File: src/rtl/nmos_tr_counter.sv
// Two-phase up/down counter: a PHI2 master register computes the next count from the
// PHI1 output register, which copies the master on PHI1. Both are clocked by _clk.
module nmos_tr_counter #(
    parameter int               WIDTH   = 4,
    parameter logic [WIDTH-1:0] RST_VAL = '0
) (
    input  logic             _clk,
    input  logic             R,
    input  logic             C1,
    input  logic             C2,
    input  logic             T,
    input  logic             UD,
    input  logic             LD,
    input  logic [WIDTH-1:0] D,
    output logic [WIDTH-1:0] Q,
    output logic [WIDTH-1:0] Q_n,
    output logic             CO
);

    logic [WIDTH-1:0] ph2;
    logic [WIDTH-1:0] ph1;
    logic [WIDTH:0]   up_chain;
    logic [WIDTH:0]   dn_chain;
    logic [WIDTH-1:0] toggle;
    logic [WIDTH-1:0] count_nxt;

    // Ripple toggle chains: bit i flips when all lower bits are 1 (up) or 0 (down).
    assign up_chain[0] = T;
    assign dn_chain[0] = T;

    for (genvar i = 0; i < WIDTH; i++) begin : g_stage
        assign up_chain[i+1] = up_chain[i] & ph1[i];
        assign dn_chain[i+1] = dn_chain[i] & ~ph1[i];
        assign toggle[i]     = UD ? dn_chain[i] : up_chain[i];
    end

    assign count_nxt = ph1 ^ toggle;

    always_ff @(posedge _clk) begin
        if (R) begin
            ph2 <= RST_VAL;
            ph1 <= RST_VAL;
        end else begin
            if (C2)
                ph2 <= LD ? D : count_nxt;
            if (C1)
                ph1 <= ph2;
        end
    end

    assign Q   = ph1;
    assign Q_n = ~ph1;
    // The last chain element is exactly "T and every bit at its terminal value".
    assign CO  = UD ? dn_chain[WIDTH] : up_chain[WIDTH];

endmodule

File: config.mk
export PLATFORM = ihp-sg13g2
export DESIGN_NAME = nmos_tr_counter
export DESIGN_NICKNAME = d
export VERILOG_FILES = /design/src/rtl/nmos_tr_counter.sv
export SDC_FILE = /design/constraint.sdc
export NUM_CORES = 1
export LEC_CHECK = 0
export BUFFER_PORTS_ARGS = -buffer_cell sg13g2_buf_2
export CORE_AREA = 18 18 81 84
export DETAILED_ROUTE_END_ITERATION = 10
export DIE_AREA = 0 0 99 102
export PLACE_DENSITY = 0.44
export SYNTH_ARGS = -nofsm -noshare
export SYNTH_HDL_FRONTEND = slang
export SYNTH_SLANG_ARGS = --single-unit
File: constraint.sdc
create_clock -name _clk -period 1.3 [get_ports _clk]
set_input_delay 0.195 -clock _clk [delete_from_list [all_inputs] [get_ports _clk]]
set_output_delay 0.195 -clock _clk [all_outputs]
set_load 0.05 [all_outputs]
==> metrics, run 1 <==
outcome=completed; Port Buffers=19; crit end category=output port; Final Skew=around 3.4 ps; Final Hold Fails=0; post-CTS sizing=0; Setup-failing EPs final=0; Setup crit start kind=register; synthesized area=just over 900 um^2; CP Class=register to output port; fin crit share=0.830; fillers=about 290; Routed Metal4 length=~19 um; via density per instance=about 5; Die W=around 99 um; synth warn=1; die footprint=around 10000 um^2; Yosys reg bits=8; vias in the first global route=503; Iter 0 DRT Violations=32; fin. max-slew vios=0; Metal2 WL=956 um; Sink Count=8; Syn Inst Count=between 60 and 70; Ports=20; crit-path max cell delay=around 250 ps; Rows=17; wire length per cell=between 15 and 20 um; gpl congestion=0.481; Initial Util=0.230; MaxCap Viol Count=0; share of Yosys cell area claimed by the top area cell type=0.425; Leakage=between 0.15 and 0.2 uW; Synth cell types=19; mean cell area of the mapped netlist=14.2 um^2; Tot Pwr=between 500 and 600 uW; setup TNS=0 ps; Slew headroom=0.944; Root Buffer=buf_2; final design utilization=0.292; WL final=1860 um; Synth area leaders=dfrbpq_1, xnor2_1, a21oi_1; tapcells inserted=0; ratio of cells with drive above 1 in the final layout=0.277; slowest library cell on the worst path=dfrbpq_1; buffer and inverter count on the worst path=1; crit path DAT=around 880 ps; initial antenna violation count=0; Setup Fix Bufs, Post-CTS=0; RSZ-0062 raised after global routing=false; hold buffers post-CTS=0; DRC violations left=0; hold crit path type=primary input to register; diodes inserted=0; CORE AREA=roughly 4000 um^2; post-route ant nets=0; Via Count=slightly below 500; peak supply drop=roughly 3.5 mV; total CTS buffers=3; pwr dens=448 nW/um^2; min Tclk post-route=~1100 ps; crit-path max FO=6; required time of the worst setup path=roughly 1100 ps; Fmax=between 900 and 1000 MHz; CP cell instances=nor2b_2 > nand3_1 > a21oi_1 > buf_2; Overflow after GRT=0; max-fanout violation count=0; final net count=around 110; gr usage total=0.0274; CTS H-tree lvls=1; die height=slightly above 100 um; Clock Latency Late Sink=~150 ps; largest net degree at the start of global routing=9; register area share after synthesis=0.425; area delta synth->final=27.2%; delay-heaviest family, CP=flip-flops; TritonCTS clock tree=built; Max Root-Sink Buffers=2; Pre-Repair DR Iteration Count=4; Worst-Margin Slew=141 ps; area leader, netlist=dfrbpq_1; clock-pin slew on the worst setup and hold paths=50 ps; global-route wire length before repair=just under 3000 um; DR WL Metal3=around 880 um
[cell families (layout without fill, tap and decap cells)]
family	Yosys count	in the layout	synth area share
multiplexers	1	1	0.0217
other	1	8	0.00787
AO/OA/AOI/OAI	16	16	0.177
AND/OR/NAND/NOR	27	27	0.256
flip-flops	8	8	0.425
XOR/XNOR	4	4	0.0630
buffers and inverters	8	30	0.0492
[placed cells by master, fill, tap and decap left out]
master     n
nor2b_1    1
mux2_2     1
a21oi_1    6
o21ai_1    4
a21o_1     2
tiehi      8
buf_1      1
nand2_1    7
nand2b_1   5
inv_1      7
buf_2     22
nor2_1     4
and2_1     4
xnor2_1    4
a21oi_2    1
nand3_1    3
or3_1      1
dfrbpq_1   8
nor2b_2    2
a22oi_1    3
[final timing paths]
| path | from | to | cells after the start | slack, ps |
|---|---|---|---|---|
| setup / recovery | Q[1] | CO | 4 | 220 |
| hold / removal | R | Q[3] | 2 | 170 |
| setup reg to reg | Q[1] | ph2[3] | 5 | 350 |
| hold reg to reg | ph2[0] | Q[0] | 2 | 300 |
[synthesized netlist by cell type, drive strengths merged]
cell,n
nand2,7
a22oi,3
mux2,1
a21oi,7
tiehi,1
and2,4
dfrbpq,8
a21o,2
o21ai,4
nand2b,5
xnor2,4
inv,7
nor2,4
buf,1
nor2b,3
nand3,3
or3,1
[metal layers]
metal	track usage	part of all wire	vias to the layer above
Metal1	-	-	269
Metal2	0.0654	0.51	207
Metal3	0.0461	0.47	8
Metal4	0	0.010	0
Metal5	0	0	-
[report_power, final]
part,switching (uW),internal [uW]
logic,45.0,33.5
clock network,49.4,45.5
registers,6.16,345
[area by class of cell]
type | instances | area, um^2 | share of cell area
clock buffer | 3 | 27.2 | 0.0232
inverter | 7 | 38.1 | 0.0325
sequential | 8 | 392 | 0.334
tie | 8 | 58.1 | 0.0495
multi-input combinational | 48 | 477 | 0.407
timing repair buffer | 20 | 180 | 0.153
[registers in the layout, indices dropped and copies added (netlist names)]
signal and flops:
ph2 4, Q 4
[per-stage QoR]
stage	setup WS (ps)	instance area [um^2]	hold WS, ps	instances
after floorplan	69.9	973	273	72
after global placement	369	1140	291	91
after global routing	131	1170	164	94
final	222	1170	174	94
after CTS	199	1170	173	94
after detailed placement	362	1140	287	91
Note: power is estimated with default switching activity, not from simulation.
==> run 2: changes to the inputs <==
- ABC_AREA: not set -> 1
- PLACE_DENSITY: 0.44 -> 0.43
- clock period: 1.3 -> 1 ns (I/O delays scaled with it)
==> run 2 against run 1 <==
Against the previous run: the flow now finishes with violations (setup timing); die area stayed put; via count did not move; total power grew 44%; critical path depth is 2 higher; design area is 5.9% higher; flip-flop and latch count stayed put; core utilization increased by 1.7 points; non-clock buffer count up 7; setup slack got worse by 270 ps; wire length rose by 7.8%; first-iteration DRC count fell by 44%; critical path type unchanged.
==> metrics, run 2 <==
most frequent cell after synthesis=a21oi_1; largest family of logic cells by synthesized area=simple AND/OR/NAND/NOR gates; Synth area leaders=dfrbpq_1, a21oi_1, nand2_1; clock share of power=0.196 (+0.015); most frequent cells in the layout=buf_2, a21oi_1, tiehi; Overflow after GRT=0 (unchanged); die height=102 um (unchanged); complex-gate fraction of the synthesized area=0.202 (+0.0254); failing checks=setup timing; Initial Util=0.219 (-0.0109); Clock Latency Late Sink=160 ps (about the same); largest net degree at the start of global routing=9 (unchanged); outcome=finished with violations; placed cell count=92 (+1.1%); synth warn=1 (unchanged); gr usage total=0.0307 (+0.00323); crit end category=output port; area delta synth->final=41.3%; max-fanout violation count=0 (unchanged); TritonCTS clock tree=built; min Tclk post-route=between 1000 and 1500 ps; area leader, netlist=dfrbpq_1; Root Buffer=buf_2; tapcells inserted=0 (unchanged); Rows=17 (unchanged); Final Skew=0.391 ps (-3.06 ps); MaxCap Viol Count=0 (unchanged); crit-path max FO=3 (-3); simple-gate share of the synthesized area=0.221 (-0.0349); Syn Inst Count=64 (-1.5%); synthesized area=878 um^2 (-4.7%); mean cell area of the mapped netlist=13.7 um^2 (-3.2%); post-route ant nets=0 (unchanged); Sw Share=0.237 (+0.0458); Int Pwr=578 uW (+36%); fillers=302 (+3.1%); WL final=2000 um (+7.8%); ratio of cells with drive above 1 in the final layout=0.392 (+0.116); RSZ-0062 raised after global routing=true; Fmax=956 MHz; Sink Count=8 (unchanged); Ports=20 (unchanged); vias in the first global route=546 (+8.5%); Switch Pwr=180 uW (+79%); Worst-Margin Slew=146 ps (+5.29 ps); Pre-Repair DR Iteration Count=4 (unchanged); hold crit path type=primary input to register; Yosys reg bits=8 (unchanged); final worst setup slack=-45.8 ps (-267 ps); Commonest cells post-synth=a21oi_1, nand2_1, dfrbpq_1; die footprint=10100 um^2 (unchanged); CORE AREA=4010 um^2 (unchanged); via density per instance=4.75 (-7.8%); setup TNS=-45.8 ps (-45.8 ps); Comb power frac=0.185 (+0.036); dpl cell area=1140 um^2 (-0.16%); clock-pin slew on the worst setup and hold paths=50 ps (about the same); Final Hold Fails=0 (unchanged); Setup-failing EPs final=1 (+1); share of Yosys cell area claimed by the top area cell type=0.446 (+0.0210); Setup crit start kind=register; CTS H-tree lvls=1 (unchanged); Sequential Power Share=0.619 (-0.050); xor and xnor area share after synthesis=0.0331 (-0.0299); crit path DAT=900 ps (+20 ps); fin crit share=1.05; CP Class=register to output port; total CTS buffers=3 (unchanged); Iter 0 DRT Violations=18 (-44%); Die W=99 um (unchanged); Port Buffers=19 (unchanged); Detail Placement HPWL=roughly 1600 um; global-route wire length before repair=3200 um (+10%); Final Instance Count excl. Fillers=102 (+8.5%); required time of the worst setup path=850 ps (-260 ps); peak supply drop=3.45 mV (-0.87%); ys flop type=dfrbpq_1; DRC violations left=0 (unchanged); final net count=114 (+6.5%); pwr dens=611 nW/um^2 (+36%); Finished Cell Area=1240 um^2 (+5.9%); fin. max-slew vios=0 (unchanged); register area share after synthesis=0.446 (+0.0210); wire length per cell=19.6 um (-0.65%); Slew headroom=0.942 (-0.00211); most common cell after layout, fill and taps aside=buf_2; post-synthesis mux area share=0 (-0.0217); Leakage=0.173 uW (-3.1%); dpl ws=51.0 ps (-311 ps); Synth cell types=16 (-3); initial antenna violation count=0 (unchanged); Via Count=484 (unchanged); diodes inserted=0 (unchanged); Max Root-Sink Buffers=2 (unchanged); gpl congestion=0.477 (-0.96%)
[run 2: critical path: stages, from the launching register on]
cell	delay, ps
dfrbpq_2	210
nand2_2	60
nor2b_2	60
nand3_1	100
nand2b_1	110
o21ai_1	50
buf_4	150
[run 2: repair_timing]
item                                    4_1_cts  5_1_grt
resized for setup                             1        5
endpoints found under the setup margin        1        3
pin swaps                                     1        6
hold buffers                                  0        0
setup buffers                                 5        3
[run 2: layout make-up]
type                       instances  area [um^2]  area share
multi-input combinational         43          412       0.332
sequential                         8          397       0.320
timing repair buffer              27          240       0.193
inverter                          12         99.8      0.0804
tie                                8         58.1      0.0468
clock buffer                       4         34.5      0.0278
[run 2: power by group through the flow]
stage                     sequential (uW)  clock [uW]  combinational, uW
after global placement                477           0                136
after detailed placement              477           0                135
after global routing                  470         173                155
after floorplan                       491           0               72.3
final                                 470         149                140
after CTS                             469         156                139
[run 2: logic make-up (layout without fill, tap and decap cells)]
family | after synthesis | count (layout)
DFF | 8 | 8
xor gates and xnor gates | 2 | 2
buffers and inverters | 12 | 43
and+or+nand+nor | 22 | 22
other | 1 | 8
AOI/OAI and AO/OA | 19 | 19
[run 2: stage by stage]
stage / total power (uW) / hold WS [ps] / utilization
6_report: 758 / 130 / 0.310
5_1_grt: 798 / 118 / 0.310
4_1_cts: 764 / 121 / 0.304
3_5_place_dp: 612 / 295 / 0.285
3_3_place_gp: 612 / 297 / 0.285
2_1_floorplan: 563 / 200 / -
[run 2: final timing paths]
kind                             start      to  slack [ps]  cells past startpoint
worst max-delay path              Q[0]      CO         -50                      6
worst min-delay path                 R  ph2[3]         130                      2
worst max register to register    Q[0]  ph2[1]          30                     10
worst min register to register  ph2[2]  ph2[2]         310                      2
[run 2: layer usage]
| layer | wire (um) | part of all wire | vias to the layer above | track usage |
|---|---|---|---|---|
| Metal5 | 0 | 0 | - | 0 |
| Metal4 | 0 | 0 | 0 | 0 |
| Metal3 | 841 | 0.42 | 0 | 0.0476 |
| Metal2 | 1160 | 0.58 | 201 | 0.0780 |
| Metal1 | - | - | 283 | - |
==> run 3: changes to the inputs <==
--- a/constraint.sdc
+++ b/constraint.sdc
@@ -3,2 +3,2 @@
 set_output_delay 0.15 -clock _clk [all_outputs]
-set_load 0.05 [all_outputs]
+set_load 0.1 [all_outputs]
==> run 3 against run 2 <==
Against the previous run: the flow still finishes with violations (setup timing); fmax down 1.6%; clock skew up 2.2 ps; critical path depth up 1; setup slack worse by 17 ps; critical path type unchanged.
==> metrics, run 3 (synthesized netlist as in run 2, its figures left out) <==
wire length per cell=19.9 um (+1.1%); crit-path max FO=3 (unchanged); gpl congestion=0.486 (+2.0%); CTS H-tree lvls=1 (unchanged); fin crit share=1.06 (+0.0170); Leakage=0.174 uW (+0.30%); tapcells inserted=0 (unchanged); most frequent cells in the layout=buf_2, a21oi_1, nand2_1, tiehi; Pre-Repair DR Iteration Count=4 (unchanged); outcome=finished with violations; RSZ-0062 raised after global routing=true; most common cell after layout, fill and taps aside=buf_2; total CTS buffers=3 (unchanged); hold crit path type=primary input to register; diodes inserted=0 (unchanged); largest net degree at the start of global routing=9 (unchanged); pwr dens=630 nW/um^2 (+3.0%); die height=102 um (unchanged); crit-path max cell delay=210 ps (about the same); Final Skew=2.60 ps (+2.21 ps); Detail Placement HPWL=1630 um (+2.3%); area delta synth->final=43.6%; delay-heaviest family, CP=simple AND/OR/NAND/NOR gates; Via Count=501 (+3.5%); post-CTS sizing=0 (-1); max-fanout violation count=0 (unchanged); gr usage total=0.0319 (+0.00125); setup TNS=-62.9 ps (-17.0 ps); Fmax=941 MHz (-1.6%); CP Class=register to output port; die footprint=10100 um^2 (unchanged); Initial Util=0.219 (unchanged); hold buffers post-CTS=0 (unchanged); crit path DAT=910 ps (about the same); slowest library cell on the worst path=dfrbpq_2; buffer and inverter count on the worst path=2 (+1); Setup crit start kind=register; Clock Latency Late Sink=160 ps (about the same); clock-pin slew on the worst setup and hold paths=60 ps (about the same); CORE AREA=4010 um^2 (unchanged); Ports=20 (unchanged); Port Buffers=19 (unchanged); failing checks=setup timing; initial antenna violation count=0 (unchanged); via density per instance=4.96 (+4.5%); global-route wire length before repair=3380 um (+5.9%); Root Buffer=buf_2; Iter 0 DRT Violations=35 (+17); min Tclk post-route=1060 ps (+17.0 ps); Rows=17 (unchanged); post-route ant nets=0 (unchanged); final net count=114 (unchanged); DRC violations left=0 (unchanged); fillers=297 (-1.7%); TritonCTS clock tree=built; peak supply drop=4.53 mV (+31%); final worst setup slack=-62.9 ps (-17.0 ps); Die W=99 um (unchanged); fin. max-slew vios=0 (unchanged); Final Hold Fails=0 (unchanged); ratio of cells with drive above 1 in the final layout=0.386 (-0.00602); CP cell instances=nand2_2 > nor2b_2 > nand3_1 > nand2b_1 > o21ai_1 > buf_2 > buf_16; crit end category=output port; Setup-failing EPs final=1 (unchanged); Sink Count=8 (unchanged); Overflow after GRT=0 (unchanged); Slew headroom=0.914 (-0.0281); Tot Pwr=794 uW (+4.7%); MaxCap Viol Count=0 (unchanged); Max Root-Sink Buffers=2 (unchanged); Worst-Margin Slew=217 ps (+70.5 ps); WL final=2010 um (+0.15%); required time of the worst setup path=850 ps (about the same); vias in the first global route=551 (+0.92%)
run 3: worst register-to-register path: stages, from the launching register on:
cell,delay [ps]
dfrbpq_2,210
nand2_2,60
nor2b_2,60
buf_1,90
nand2_1,50
nand2_1,50
xnor2_1,80
o21ai_1,100
a21oi_1,70
run 3: final timing paths:
| check | endpoint | cells past startpoint | from | slack (ps) |
|---|---|---|---|---|
| setup / recovery | CO | 7 | Q[0] | -60 |
| hold reg to reg | ph2[2] | 2 | ph2[2] | 310 |
| setup reg to reg | ph2[2] | 8 | Q[0] | 130 |
| hold / removal | ph2[3] | 2 | R | 130 |
run 3: per-stage QoR:
step                      std cells  utilization  cell area [um^2]  hold slack [ps]  setup WS [ps]
after floorplan                  71            -               965              200           -540
after detailed placement         96        0.304              1220              294           55.1
final                           101        0.314              1260              128          -62.9
after global routing            101        0.314              1260              122           -151
after CTS                       101        0.314              1260              125          -71.2
after global placement           96        0.304              1220              290           59.6
run 3: layer usage:
metal | up-vias | share of wire | routed length (um) | global-route usage
Metal4 | 0 | 0.0040 | 8 | 0
Metal3 | 4 | 0.42 | 845 | 0.0457
Metal1 | 281 | - | - | -
Metal5 | - | 0 | 0 | 0
Metal2 | 216 | 0.57 | 1150 | 0.0860
run 3: area by class of cell:
class	instances	area, um^2	share of cell area
tie	8	58.1	0.0460
inverter	12	107	0.0849
sequential	8	399	0.317
clock buffer	3	27.2	0.0216
timing repair buffer	27	269	0.213
multi-input combinational	43	401	0.318
run 3: power breakdown:
group	switching (uW)	internal, uW	total [uW]
sequential	13.4	458	471
clock	76.0	59.6	136
combinational	129	57.7	187
total	219	575	794
run 3: repair_timing:
item | CTS | global route
setup buffers | 2 | 0
gates cloned | 0 | 0
endpoints found under the hold margin | 0 | 0
endpoints found under the setup margin | 1 | 1
